==> config.mk <==
export PLATFORM = ihp-sg13g2
export DESIGN_NAME = ssp_apb_driver
export DESIGN_NICKNAME = d
export VERILOG_FILES = /design/src/rtl/ssp_apb_driver_pkg.sv /design/src/rtl/ssp_byte_fifo.sv /design/src/rtl/ssp_apb_driver.sv
export SDC_FILE = /design/constraint.sdc
export NUM_CORES = 1
export LEC_CHECK = 0
export ABC_AREA = 1
export BUFFER_PORTS_ARGS = -buffer_cell sg13g2_buf_2
export CAP_MARGIN = 20
export CORE_MARGIN = 20
export CORE_UTILIZATION = 55
export DETAILED_ROUTE_END_ITERATION = 7
export GPL_TIMING_DRIVEN = 0
export PLACE_DENSITY_LB_ADDON = 0.05
export SYNTH_ARGS = -nofsm -noshare
export SYNTH_HDL_FRONTEND = slang
export SYNTH_SLANG_ARGS = --single-unit
==> constraint.sdc <==
create_clock -name PCLK -period 1.9 [get_ports PCLK]
set_input_delay 0.38 -clock PCLK [delete_from_list [all_inputs] [get_ports PCLK]]
set_output_delay 0.38 -clock PCLK [all_outputs]
set_load 0.01 [all_outputs]
==> src/rtl/ssp_apb_driver_pkg.sv <==
// Shared definitions for the SSP bus-side driver: widths, depths and FSM state codes.
package ssp_apb_driver_pkg;

  localparam int unsigned BYTE_W            = 8;
  localparam int unsigned SSP_RX_FIFO_DEPTH = 4;
  localparam int unsigned STATUS_CNT_W      = 16;

  typedef logic [BYTE_W-1:0] byte_t;

  typedef enum logic [2:0] {
    ST_IDLE  = 3'd0,
    ST_WRITE = 3'd1,
    ST_GAP   = 3'd2,
    ST_READ  = 3'd3,
    ST_RWAIT = 3'd4
  } drv_state_e;

  // Index width that stays legal for a depth of one.
  function automatic int unsigned clog2_min1(input int unsigned n);
    return (n > 1) ? $clog2(n) : 1;
  endfunction

endpackage

==> src/rtl/ssp_byte_fifo.sv <==
// Byte FIFO with first-word-fall-through head; push and pop may coincide at any occupancy.
module ssp_byte_fifo
  import ssp_apb_driver_pkg::*;
#(
  parameter int unsigned DEPTH = SSP_RX_FIFO_DEPTH
) (
  input  logic              clk,
  input  logic              clear,
  input  logic              push,
  input  logic [BYTE_W-1:0] push_data,
  input  logic              pop,
  output logic [BYTE_W-1:0] head_data,
  output logic              head_valid,
  output logic              empty
);

  localparam int unsigned PTR_W = clog2_min1(DEPTH);
  localparam int unsigned OCC_W = $clog2(DEPTH + 1);

  byte_t            mem [DEPTH];
  logic [PTR_W-1:0] wr_ptr;
  logic [PTR_W-1:0] rd_ptr;
  logic [OCC_W-1:0] count;
  logic             do_pop;

  function automatic logic [PTR_W-1:0] ptr_inc(input logic [PTR_W-1:0] p);
    return (p == PTR_W'(DEPTH - 1)) ? '0 : p + PTR_W'(1);
  endfunction

  assign do_pop     = pop && (count != '0);
  assign head_data  = mem[rd_ptr];
  assign head_valid = (count != '0);
  assign empty      = (count == '0);

  always_ff @(posedge clk or posedge clear) begin
    if (clear) begin
      wr_ptr <= '0;
      rd_ptr <= '0;
      count  <= '0;
    end else begin
      if (push)   wr_ptr <= ptr_inc(wr_ptr);
      if (do_pop) rd_ptr <= ptr_inc(rd_ptr);
      if (push && !do_pop)      count <= count + OCC_W'(1);
      else if (!push && do_pop) count <= count - OCC_W'(1);
    end
  end

  // Storage needs no reset; occupancy alone decides what is visible.
  always_ff @(posedge clk) begin
    if (push) mem[wr_ptr] <= push_data;
  end

endmodule

==> src/rtl/ssp_apb_driver.sv <==
// Bus-side SSP driver: streams source bytes into the SSP TX FIFO and burst-drains the RX FIFO to a sink.
module ssp_apb_driver
  import ssp_apb_driver_pkg::*;
#(
  parameter int unsigned RX_FIFO_DEPTH = SSP_RX_FIFO_DEPTH,
  parameter int unsigned CNT_W         = STATUS_CNT_W
) (
  input  logic              PCLK,
  input  logic              CLEAR,
  input  logic              SRC_VALID,
  input  logic [BYTE_W-1:0] SRC_DATA,
  output logic              SRC_READY,
  output logic              SNK_VALID,
  output logic [BYTE_W-1:0] SNK_DATA,
  input  logic              SNK_READY,
  output logic              PSEL,
  output logic              PWRITE,
  output logic [BYTE_W-1:0] PWDATA,
  input  logic [BYTE_W-1:0] PRDATA,
  input  logic              SSPTXINTR,
  input  logic              SSPRXINTR,
  output logic              BUSY,
  output logic [CNT_W-1:0]  TXCNT,
  output logic [CNT_W-1:0]  RXCNT
);

  localparam int unsigned BURST_W = clog2_min1(RX_FIFO_DEPTH);

  drv_state_e         state_q;
  drv_state_e         state_d;
  logic [BURST_W-1:0] burst_q;
  logic [BURST_W-1:0] burst_d;
  logic               accept_c;
  logic               psel_d;
  logic               pwrite_d;
  logic               rd_pipe_q;
  logic               buf_empty;

  // Next-state and registered-bus-output decode.
  always_comb begin
    state_d  = state_q;
    burst_d  = burst_q;
    accept_c = 1'b0;
    psel_d   = 1'b0;
    pwrite_d = PWRITE;
    case (state_q)
      ST_IDLE: begin
        if (SSPRXINTR && buf_empty) begin
          state_d  = ST_READ;
          burst_d  = '0;
          psel_d   = 1'b1;
          pwrite_d = 1'b0;
        end else if (SRC_VALID && !SSPTXINTR) begin
          accept_c = 1'b1;
          state_d  = ST_WRITE;
          psel_d   = 1'b1;
          pwrite_d = 1'b1;
        end
      end
      ST_WRITE: state_d = ST_GAP;
      ST_GAP:   state_d = ST_IDLE;
      ST_READ: begin
        if (burst_q == BURST_W'(RX_FIFO_DEPTH - 1)) begin
          state_d = ST_RWAIT;
        end else begin
          burst_d  = burst_q + BURST_W'(1);
          psel_d   = 1'b1;
          pwrite_d = 1'b0;
        end
      end
      ST_RWAIT: if (rd_pipe_q) state_d = ST_IDLE;
      default:  state_d = ST_IDLE;
    endcase
  end

  always_ff @(posedge PCLK or posedge CLEAR) begin
    if (CLEAR) begin
      state_q <= ST_IDLE;
      burst_q <= '0;
    end else begin
      state_q <= state_d;
      burst_q <= burst_d;
    end
  end

  // Bus outputs, read-issue pipe and status counters; the pipe marks the cycle PRDATA is valid.
  always_ff @(posedge PCLK or posedge CLEAR) begin
    if (CLEAR) begin
      PSEL      <= 1'b0;
      PWRITE    <= 1'b0;
      PWDATA    <= '0;
      rd_pipe_q <= 1'b0;
      TXCNT     <= '0;
      RXCNT     <= '0;
    end else begin
      PSEL      <= psel_d;
      PWRITE    <= pwrite_d;
      rd_pipe_q <= PSEL && !PWRITE;
      if (accept_c) begin
        PWDATA <= SRC_DATA;
        TXCNT  <= TXCNT + CNT_W'(1);
      end
      if (rd_pipe_q) RXCNT <= RXCNT + CNT_W'(1);
    end
  end

  // Ready is masked during reset so a waiting source is never told it was taken.
  assign SRC_READY = accept_c && !CLEAR;
  assign BUSY      = (state_q != ST_IDLE) || !buf_empty;

  ssp_byte_fifo #(
    .DEPTH(RX_FIFO_DEPTH)
  ) u_snk_buf (
    .clk        (PCLK),
    .clear      (CLEAR),
    .push       (rd_pipe_q),
    .push_data  (PRDATA),
    .pop        (SNK_READY),
    .head_data  (SNK_DATA),
    .head_valid (SNK_VALID),
    .empty      (buf_empty)
  );

endmodule

[Word level (Yosys, flattened, before mapping)]
Memories as Yosys holds them, arrays and structs flattened.
Cells that the tools add are included.
Cells by class
  add/subtract/negate cells: 7
  mux-type cells: 24
  equality and inequality tests: 11
  reductions and logical operators: 23
Operators by type and width (count)
  adder 16 x 1 -> 16 bit, second input constant: 2
  two-way mux 3 bit: 6
  case mux 3 bit (4 select lines): 1
  two-way mux 1 bit: 10
  AND reduction 3 bit: 3
  two-way mux 2 bit: 4
  != test 2 bit, second input constant: 4
  logical AND 1 bit: 7
  adder 2 x 1 -> 2 bit, second input constant: 3
  == test 2 bit, second input constant: 3
  logical NOT 1 bit: 6
  logical NOT 3 bit: 2
  nonzero test 3 bit: 2
  case mux 1 bit (2 select lines): 2
  case mux 2 bit (2 select lines): 1
  nonzero test 2 bit: 2
  adder 3 x 1 -> 3 bit, second input constant: 1
  == test 3 x 1 -> 1 bit, second input constant: 1
  == test 3 x 2 -> 1 bit, second input constant: 1
  == test 3 bit, second input constant: 1
  != test 3 bit, second input constant: 1
  subtractor 3 x 1 -> 3 bit, second input constant: 1
  logical OR 1 bit: 1
Word-level totals
  word-level logic and storage cells: 77
  bits in writable memories: 32
  input bits: 22
  output and inout port bits: 53
  memories: 1
  bits in registers: 55
Memory list
  u_snk_buf.mem: depth 4, width 8, read ports 1, clocked after memory_dff 0, write ports 1, RTL line ssp_byte_fifo.sv:20  | byte_t mem [DEPTH];

[Depth between registers and ports, before layout]
Gate-level depths: netlist of the first run.
  depth in word-level cells: 6
  depth in mapped cells: 8
  mapped depth without buffers: 8

[Hierarchy]
A second synthesis of the first run with hierarchy kept.
Second synthesis, totals
  cells, all modules: 407
  area total of the unflattened synthesis: 7124.8 um2
Modules (own cells, without submodules)
  ssp_apb_driver: instances 1, area an instance 3799.3 um2, cells each 202, seq. area each 2351.5 um2
  ssp_byte_fifo: instances 1, area an instance 3325.5 um2, cells each 205, seq. area each 1910.6 um2

[Least setup slack after synthesis of the first run]
No wires, ideal clock.
  kind: in2out
  start point: in SRC_VALID
  end point: out SRC_READY
  path buffers: 2
  data arrival time: 1.003 ns
  setup slack: 0.517 ns
  stages: 5
  required time: 1.520 ns
  path through: nor2b_1 nand3_1 buf_2 buf_1 nor2_1
On the way
  word-level cells in the longest chain between the ends: 5
RTL lines
  start: declaration: RTL line ssp_apb_driver.sv:10  | input logic SRC_VALID,
  logical AND 1 bit: RTL line ssp_apb_driver.sv:53  | end else if (SRC_VALID && !SSPTXINTR) begin
  two-way mux 1 bit: RTL line ssp_apb_driver.sv:53
  two-way mux 1 bit: RTL line ssp_apb_driver.sv:48  | if (SSPRXINTR && buf_empty) begin
  two-way mux 1 bit: RTL line ssp_apb_driver.sv:46  | case (state_q)
  logical AND 1 bit: RTL line ssp_apb_driver.sv:108  | assign SRC_READY = accept_c && !CLEAR;
  end: declaration: RTL line ssp_apb_driver.sv:12  | output logic SRC_READY,
Every way passes these cells.

[Worst setup path after layout of the first run]
  start point: reg u_snk_buf.count[0]
  end point: out SRC_READY
On the way
  word-level cells in the longest chain between the ends: 5
RTL lines
  start: declaration: RTL line ssp_byte_fifo.sv:23  | logic [OCC_W-1:0] count;
  start signal: assignment: RTL line ssp_byte_fifo.sv:43  | if (push && !do_pop) count <= count + OCC_W'(1);
  start signal: assignment: RTL line ssp_byte_fifo.sv:44  | else if (!push && do_pop) count <= count - OCC_W'(1);
  logical NOT 3 bit: RTL line ssp_byte_fifo.sv:33  | assign empty = (count == '0);
  logical AND 1 bit: RTL line ssp_apb_driver.sv:48
  two-way mux 1 bit: RTL line ssp_apb_driver.sv:48
  two-way mux 1 bit: RTL line ssp_apb_driver.sv:46
  logical AND 1 bit: RTL line ssp_apb_driver.sv:108
Every way passes these cells.

==> results.txt, run 1 <==
Req. time, crit path - 1.52 ns
GRT Util Overall - 0.0741
Hold Crit Class - primary input to register
Num CTS Buffers - 17
status - complete, but fails checks
GPL Wtd Cong - 0.528
crit-path most repeated cell - buf_2
Remaining Overflow, GRT - 0
CP Cell Sequence - nor3_2 > nand2_2 > nand3_1 > buf_2 > buf_4 > buf_2 > buf_4 > nor2_1 > buf_2
leak pwr - 261 nW
Most Used Layer, Global Route - Metal2
Slew Limit Fails - 0
GR Layer Usage Metal2 - 0.187
Slew @ Worst Pin - 0.275 ns
reg2reg path depth - 8
proportion of layout cells with a drive suffix above 1 - 0.201
Yosys warning count - 1
clock-pin slew on the worst setup and hold paths - 0.03 ns
Port-buffer cells - 74
hold buffers post-CTS - 0
Final ANT Viol Nets - 0
H-tree depth - 4
clock period minus worst slack - 1.78 ns
CTS tree - done
GR Metal4 Demand/Resource - 0
violated checks - fanout limit
first-pass GRT wire length - 19400 microns
Post-Place Cell Area - 0.00797 sq mm
delay-heaviest family, CP - buffers and inverters
Critical Path AT - 1.40 ns
Clock Path Buffers - 2
CP bufs+invs - 5
Nets - 556
Final setup violation count - 0
Metal3 GRT Util - 0.117
Rows - 28
initial drt markers - 171
max cap viols - 0
slowest CP cell - dfrbpq_1
dpl ws - 0.0783 ns
I/O pin count - 75
Core Area - 0.0118 sq mm
placed cell count - 511
FF+latch count, synth - 87
worst vdd ir - 11.4 mV
Critical Path Source Type - register
vias per cell - 5.47
Area Overhead vs Synth - 22.4%
Die H - 152 microns
Crit. path cell count - 9
Power Density - 752 mW/mm^2
Well-Tap Cells - 0
ant diodes - 0
via count - 2958
design area - 0.00849 sq mm
CTS root buf - buf_4
vias in the first global route - 3123
fin worst setup slack - 0.124 ns
drt drc - 0
Final Cycle Share - 0.935
Final Non-Filler Cells - 541
Initial Util - 0.586
hold path cells - 2
Mapped Area - 0.00693 sq mm
antenna violations before repair - 0
post-synthesis cell count - 386
max-fanout violation count - 1
Max-slew headroom - 0.890
Seq/Total Area, Yosys - 0.615
pin count of the biggest net entering global routing - 17
largest fanout on the critical path - 8
final WL - 12200 microns
drt wl/cell - 22.6 microns
HPWL after DPL - 9300 microns
Mapped Avg Cell Area - 18.0 sq um
Die X - 152 microns
CP max stage delay - 0.22 ns
synth unique cells - 21
Die Footprint - 0.0232 sq mm
worst skew pair latency - 0.33 ns
Critical Path End Type - primary output
TritonRoute pass-1 iters - 4
fmax - 0.563 GHz
CTS sink cnt - 87
final hold vios - 0
clock skew - 0.00217 ns
Setup Crit Path Kind - register to primary output
-- path summary, 6_finish.rpt --
kind / to / slack, ns / from
setup / recovery: SRC_READY / 0.12 / u_snk_buf.count[0]
hold / removal: PWDATA[2] / 0.24 / SRC_DATA[2]
setup reg to reg: u_snk_buf.mem[2][1] / 0.32 / rd_pipe_q
hold reg to reg: rd_pipe_q / 0.28 / PWRITE
max in group asynchronous: PSEL / 1.06 / CLEAR
min in group asynchronous: PWDATA[4] / 0.53 / CLEAR
-- report_power, final --
group	switching (W)	internal, W
logic	0.000887	0.000696
registers	0.000268	0.00343
clock network	0.000458	0.000648
total	0.00161	0.00477
-- state kept, by name (all words and copies together) (netlist names) --
name              cells
TXCNT                16
burst_q               2
u_snk_buf.wr_ptr      2
RXCNT                16
u_snk_buf.count       3
PWRITE                1
u_snk_buf.mem        32
rd_pipe_q             1
PWDATA                8
state_q               3
PSEL                  1
u_snk_buf.rd_ptr      2
-- cell usage after synthesis --
library cell | instances | area share
nand3b_1 | 1 | 0.0018
nand2_1 | 72 | 0.075
buf_2 | 1 | 0.0013
buf_1 | 12 | 0.013
nor2b_1 | 11 | 0.014
mux2_1 | 8 | 0.021
dfrbpq_1 | 87 | 0.61
nand3_1 | 11 | 0.014
inv_1 | 41 | 0.032
nor3_1 | 7 | 0.0092
tiehi | 1 | 0.0010
nand4_1 | 7 | 0.011
xor2_1 | 11 | 0.023
a22oi_1 | 10 | 0.016
xnor2_1 | 16 | 0.034
o21ai_1 | 41 | 0.054
nand2b_1 | 3 | 0.0039
nor3_2 | 4 | 0.0094
a21oi_1 | 25 | 0.033
nor2_2 | 2 | 0.0031
nor2_1 | 15 | 0.016
-- stage by stage --
| step | setup TNS, ns | util | power [W] | hold WS (ns) |
|---|---|---|---|---|
| CTS | -0.0498 | 0.713 | 0.00640 | 0.223 |
| global placement | -2.67 | 0.661 | 0.00516 | 0.269 |
| floorplan | 0 | - | 0.00460 | 0.261 |
| detailed placement | 0 | 0.674 | 0.00527 | 0.271 |
| global route | -0.00410 | 0.717 | 0.00672 | 0.213 |
| finish | 0 | 0.717 | 0.00638 | 0.240 |
-- routing by layer --
metal	part of all wire	wire, microns
Metal2	0.53	6420
Metal3	0.45	5520
Metal4	0.022	268
Metal5	0	0
-- cell families after synthesis --
logic type,synth area share
buffers and inverters,0.0461
and+or+nand+nor,0.158
muxes,0.0209
DFF,0.615
xor gates and xnor gates,0.0565
other,0.00105
AOI/OAI and AO/OA,0.102
-- cell type report --
type | count | area [sq um]
timing repair buffer | 98 | 867
buffer | 13 | 98.0
sequential | 87 | 4260
fill | 541 | 3350
clock buffer | 17 | 392
multi-input combinational | 244 | 2360
inverter | 41 | 229
tie | 32 | 232
clock inverter | 9 | 49.0
-- cells in the final DEF (no fill, tap or decap) --
cell and count:
nor2_2 2, xnor2_1 16, nand3_1 11, mux2_1 8, nand4_1 7, dfrbpq_1 87
buf_4 3, buf_8 16, nor3_2 5, buf_1 29, nor2_1 15, nand2_2 2
nand3b_1 1, nor3_1 6, nand2b_1 3, nor2b_1 11, inv_1 49, xor2_1 11
nand2_1 70, a22oi_1 10, inv_4 1, a21oi_1 25, o21ai_1 41, tiehi 32
buf_2 80
-- what timing repair did --
| action | CTS | global route |
|---|---|---|
| gates cloned | 0 | 0 |
| resized for setup | 5 | 9 |
| setup endpoints to repair | 7 | 8 |
| pin swaps | 1 | 2 |
| setup buffers | 1 | 3 |
Power figures use the tool's default switching activity.
==> inputs of run 2 (changes only) <==
- MAX_ROUTING_LAYER: unset -> Metal4
==> run 2 against run 1 <==
Against the previous run: the run still ends with fanout limit unresolved; routed wire length down 0.12%; fmax is 0.23% higher; critical path type unchanged; via count up 0.37%; utilization stayed put; combinational power hardly changed; die area unchanged; largest power group unchanged; final area unchanged.
==> results.txt, run 2 (synthesis results as in run 1) <==
vias in the first global route - 3128
Req. time, crit path - 1.52 ns
placed cell count - 511
ant diodes - 0
fmax - 0.564 GHz
Nets - 556
Die Footprint - 0.0232 sq mm
CTS tree - done
vias per cell - 5.49
Final Non-Filler Cells - 541
CTS sink cnt - 87
hold path start - SRC_DATA[2]
Area Overhead vs Synth - 22.4%
Overall Power - 0.00639 W
Well-Tap Cells - 0
Rows - 28
Die X - 152 microns
GPL Wtd Cong - 0.654
Crit. path cell count - 9
antenna violations before repair - 0
HPWL after DPL - 9300 microns
Remaining Overflow, GRT - 0
Die H - 152 microns
first-pass GRT wire length - 19400 microns
proportion of layout cells with a drive suffix above 1 - 0.201
clock skew - 0.00265 ns
max-fanout violation count - 1
worst skew pair latency - 0.33 ns
crit-path most repeated cell - buf_2
Critical Path End Type - primary output
delay-heaviest family, CP - buffers and inverters
Critical Path Source Type - register
CP max stage delay - 0.22 ns
Final Cycle Share - 0.933
CP Launch Point - u_snk_buf.count[0]
GRT Util Overall - 0.103
WL Metal3 - 5490 microns
via count - 2969
Port-buffer cells - 74
Biggest register - u_snk_buf.mem
I/O pin count - 75
Clock Path Buffers - 2
CP bufs+invs - 5
Slew Limit Fails - 0
Reg2Reg Launch Point - rd_pipe_q
R2R Setup Slk - 0.32 ns
Core Area - 0.0118 sq mm
worst vdd ir - 11.5 mV
Max-slew headroom - 0.890
final hold vios - 0
hold buffers post-CTS - 0
Metal2 Wirelength - 6470 microns
status - complete, but fails checks
Metal4 routed WL - 233 microns
fin worst setup slack - 0.128 ns
commonest non-fill, non-tap cell in the layout - dfrbpq_1
clock-pin slew on the worst setup and hold paths - 0.03 ns
end of the worst register-to-register path - u_snk_buf.mem[0][7]
Critical Path AT - 1.39 ns
highest-count cells in the layout ignoring fill and taps - 87 x dfrbpq_1, 80 x buf_2, 70 x nand2_1, 49 x inv_1, 41 x o21ai_1
Setup Crit Path Kind - register to primary output
drt wl/cell - 22.5 microns
H-tree depth - 4
final WL - 12200 microns
drt drc - 0
max cap viols - 0
largest fanout on the critical path - 8
Final setup violation count - 0
Largest register FFs - 32
clock period minus worst slack - 1.77 ns
Final ANT Viol Nets - 0
CP Cell Sequence - nor3_2 > nand2_2 > nand3_1 > buf_2 > buf_4 > buf_2 > buf_4 > nor2_1 > buf_2
Util after Layout - 0.717
slowest CP cell - dfrbpq_1
TritonRoute pass-1 iters - 4
Num CTS Buffers - 17
biggest regs - u_snk_buf.mem x32, RXCNT x16, TXCNT x16
Hold WS - 0.240 ns
initial drt markers - 153
violated checks - fanout limit
Hold Crit Class - primary input to register
RSZ-0062 raised after global routing - false
leak pwr - 261 nW
CTS root buf - buf_4
Slew @ Worst Pin - 0.275 ns
Initial Util - 0.586
pin count of the biggest net entering global routing - 17
dpl ws - 0.0783 ns
hold path cells - 2
Power Density - 753 mW/mm^2
reg2reg path depth - 8
Critical Path Sink - SRC_READY
run 2: cell counts in the layout (fill, tap and decap cells not counted):
Identical to the previous run, type by type.
run 2: cell type report:
class | count | area (sq um)
inverter | 41 | 229
timing repair buffer | 98 | 867
fill | 541 | 3350
buffer | 13 | 98.0
sequential | 87 | 4260
clock buffer | 17 | 392
multi-input combinational | 244 | 2360
clock inverter | 9 | 49.0
tie | 32 | 232
run 2: stage by stage:
stage,TNS (ns),instance area (sq um)
2_1_floorplan,0,7160
3_3_place_gp,-2.67,7830
3_5_place_dp,0,7970
4_1_cts,-0.0498,8440
5_1_grt,0,8490
6_report,0,8490
run 2: timing repair:
item | in CTS | in global routing
endpoints found under the setup margin | 7 | 8
setup buffers | 1 | 3
pin swaps | 1 | 3
gates resized for setup | 5 | 9
run 2: worst min-delay path by stage:
stage	slack (ns)	end
2_1_floorplan	0.26	u_snk_buf.count[2]
3_3_place_gp	0.27	TXCNT[15]
3_5_place_dp	0.27	rd_pipe_q
4_1_cts	0.22	PWDATA[2]
5_1_grt	0.21	PWDATA[2]
6_report	0.24	PWDATA[2]
run 2: layer usage:
metal	global-route usage	vias to the layer above	part of all wire
Metal1	-	1607	-
Metal2	0.187	1310	0.53
Metal5	-	-	0
Metal3	0.117	52	0.45
Metal4	0	0	0.019
run 2: power breakdown:
group / switching (W) / internal [W]
sequential: 0.000270 / 0.00343
combinational: 0.000889 / 0.000696
clock: 0.000462 / 0.000648
total: 0.00162 / 0.00477
==> inputs of run 3 (changes only) <==
- CORE_UTILIZATION: 55 -> 45
- CTS_BUF_LIST: unset -> sg13g2_buf_16
- REMOVE_ABC_BUFFERS: unset -> 1
==> run 3 against run 2 <==
Against the previous run: the run still ends with fanout limit unresolved; combinational power decreased by 6%; clock-buffer cell count stayed put; setup slack better by 0.028 ns; routed wire length decreased by 0.96%; via count down 4.0%; total power is 11% higher; critical path type unchanged; critical endpoint unchanged; largest cell class unchanged.
==> results.txt, run 3 (synthesis results as in run 1) <==
slowest CP cell - dfrbpq_1
commonest non-fill, non-tap cell in the layout - dfrbpq_1
Overall Power - 0.00708 W
clock-pin slew on the worst setup and hold paths - 0.02 ns
Initial Util - 0.463
H-tree depth - 4
Remaining Overflow, GRT - 0
Biggest register - u_snk_buf.mem
status - complete, but fails checks
Final ANT Viol Nets - 0
Hold WS - 0.259 ns
Max-slew headroom - 0.884
clock skew - 0.00531 ns
final WL - 12100 microns
antenna violations before repair - 0
Req. time, crit path - 1.52 ns
Nets - 546
Critical Path End Type - primary output
Slew Limit Fails - 0
pin count of the biggest net entering global routing - 17
final hold vios - 0
vias in the first global route - 3070
Port-buffer cells - 74
GRT Util Overall - 0.0894
Clock Path Buffers - 2
drt drc - 0
GPL Wtd Cong - 0.633
drt wl/cell - 22.7 microns
initial drt markers - 170
Final setup violation count - 0
Hold Crit Class - register to register
ant diodes - 0
TritonRoute pass-1 iters - 4
CTS tree - done
Critical Path Source Type - register
Rows - 32
fin worst setup slack - 0.156 ns
Setup Crit Path Kind - register to primary output
Final Cycle Share - 0.918
HPWL after DPL - 9370 microns
CTS root buf - buf_16
Slew @ Worst Pin - 0.290 ns
Area Overhead vs Synth - 26.5%
largest fanout on the critical path - 8
crit-path most repeated cell - buf_2
first-pass GRT wire length - 19300 microns
fmax - 0.573 GHz
Power Density - 807 mW/mm^2
max cap viols - 0
max-fanout violation count - 1
fill count - 810
worst vdd ir - 12.1 mV
worst skew pair latency - 0.21 ns
CP bufs+invs - 4
Well-Tap Cells - 0
Core Area - 0.0150 sq mm
RSZ-0062 raised after global routing - false
delay-heaviest family, CP - buffers and inverters
Die X - 164 microns
violated checks - fanout limit
via count - 2850
hold buffers post-CTS - 0
vias per cell - 5.37
dpl ws - 0.0837 ns
CTS sink cnt - 87
proportion of layout cells with a drive suffix above 1 - 0.194
highest-count cells in the layout ignoring fill and taps - 87 x dfrbpq_1, 78 x buf_2, 71 x nand2_1, 50 x inv_1, 41 x o21ai_1
CP max stage delay - 0.21 ns
Num CTS Buffers - 17
I/O pin count - 75
biggest regs - u_snk_buf.mem x32, RXCNT x16, TXCNT x16
clock period minus worst slack - 1.74 ns
leak pwr - 440 nW
Largest register FFs - 32
CP Cell Sequence - nor3_2 > nand2_2 > nand3_1 > buf_1 > buf_2 > buf_2 > nor2_1 > buf_2
Die H - 164 microns
Die Footprint - 0.0269 sq mm
Critical Path AT - 1.36 ns
[run 3: metrics by stage]
| step | area (sq um) | utilization | instances | TNS (ns) |
|---|---|---|---|---|
| after global routing | 8770 | 0.585 | 531 | 0 |
| final | 8770 | 0.585 | 531 | 0 |
| after floorplan | 7060 | - | 404 | 0 |
| after CTS | 8760 | 0.585 | 531 | 0 |
| after detailed placement | 7930 | 0.529 | 505 | 0 |
| after global placement | 7730 | 0.516 | 478 | -5.58 |
[run 3: report_power, final]
part           internal [W]  total, W  switching, W
sequential          0.00343   0.00371      0.000275
clock               0.00130   0.00186      0.000560
combinational      0.000654   0.00150      0.000850
[run 3: final cells by class]
class	count	area, sq um	share of cell area
Inverter	41	223	0.0255
Multi-Input combinational cell	244	2350	0.268
Clock inverter	9	49.0	0.00559
Tie cell	32	232	0.0265
Clock buffer	17	771	0.0880
Timing Repair Buffer	101	875	0.0998
Sequential cell	87	4260	0.486
[run 3: path summary, 6_finish.rpt]
check	start	to	slack (ns)	depth (start not counted)
setup / recovery	u_snk_buf.count[0]	SRC_READY	0.16	8
min in group asynchronous	CLEAR	u_snk_buf.wr_ptr[0]	0.43	2
hold reg to reg	PWRITE	rd_pipe_q	0.26	1
setup reg to reg	rd_pipe_q	RXCNT[15]	0.23	9
hold / removal	PWRITE	rd_pipe_q	0.26	1
max in group asynchronous	CLEAR	TXCNT[2]	0.70	5
[run 3: what timing repair did]
action / CTS / global route
gates resized for setup: 2 / 4
setup endpoints to repair: 1 / 5
setup buffers: 0 / 0
gates cloned: 0 / 0
[run 3: per-layer routing]
metal	track usage	routed length [microns]	vias to the layer above
Metal1	-	-	1584
Metal2	0.166	6850	1240
Metal3	0.0993	5110	26
Metal4	0	122	0
Metal5	-	0	-
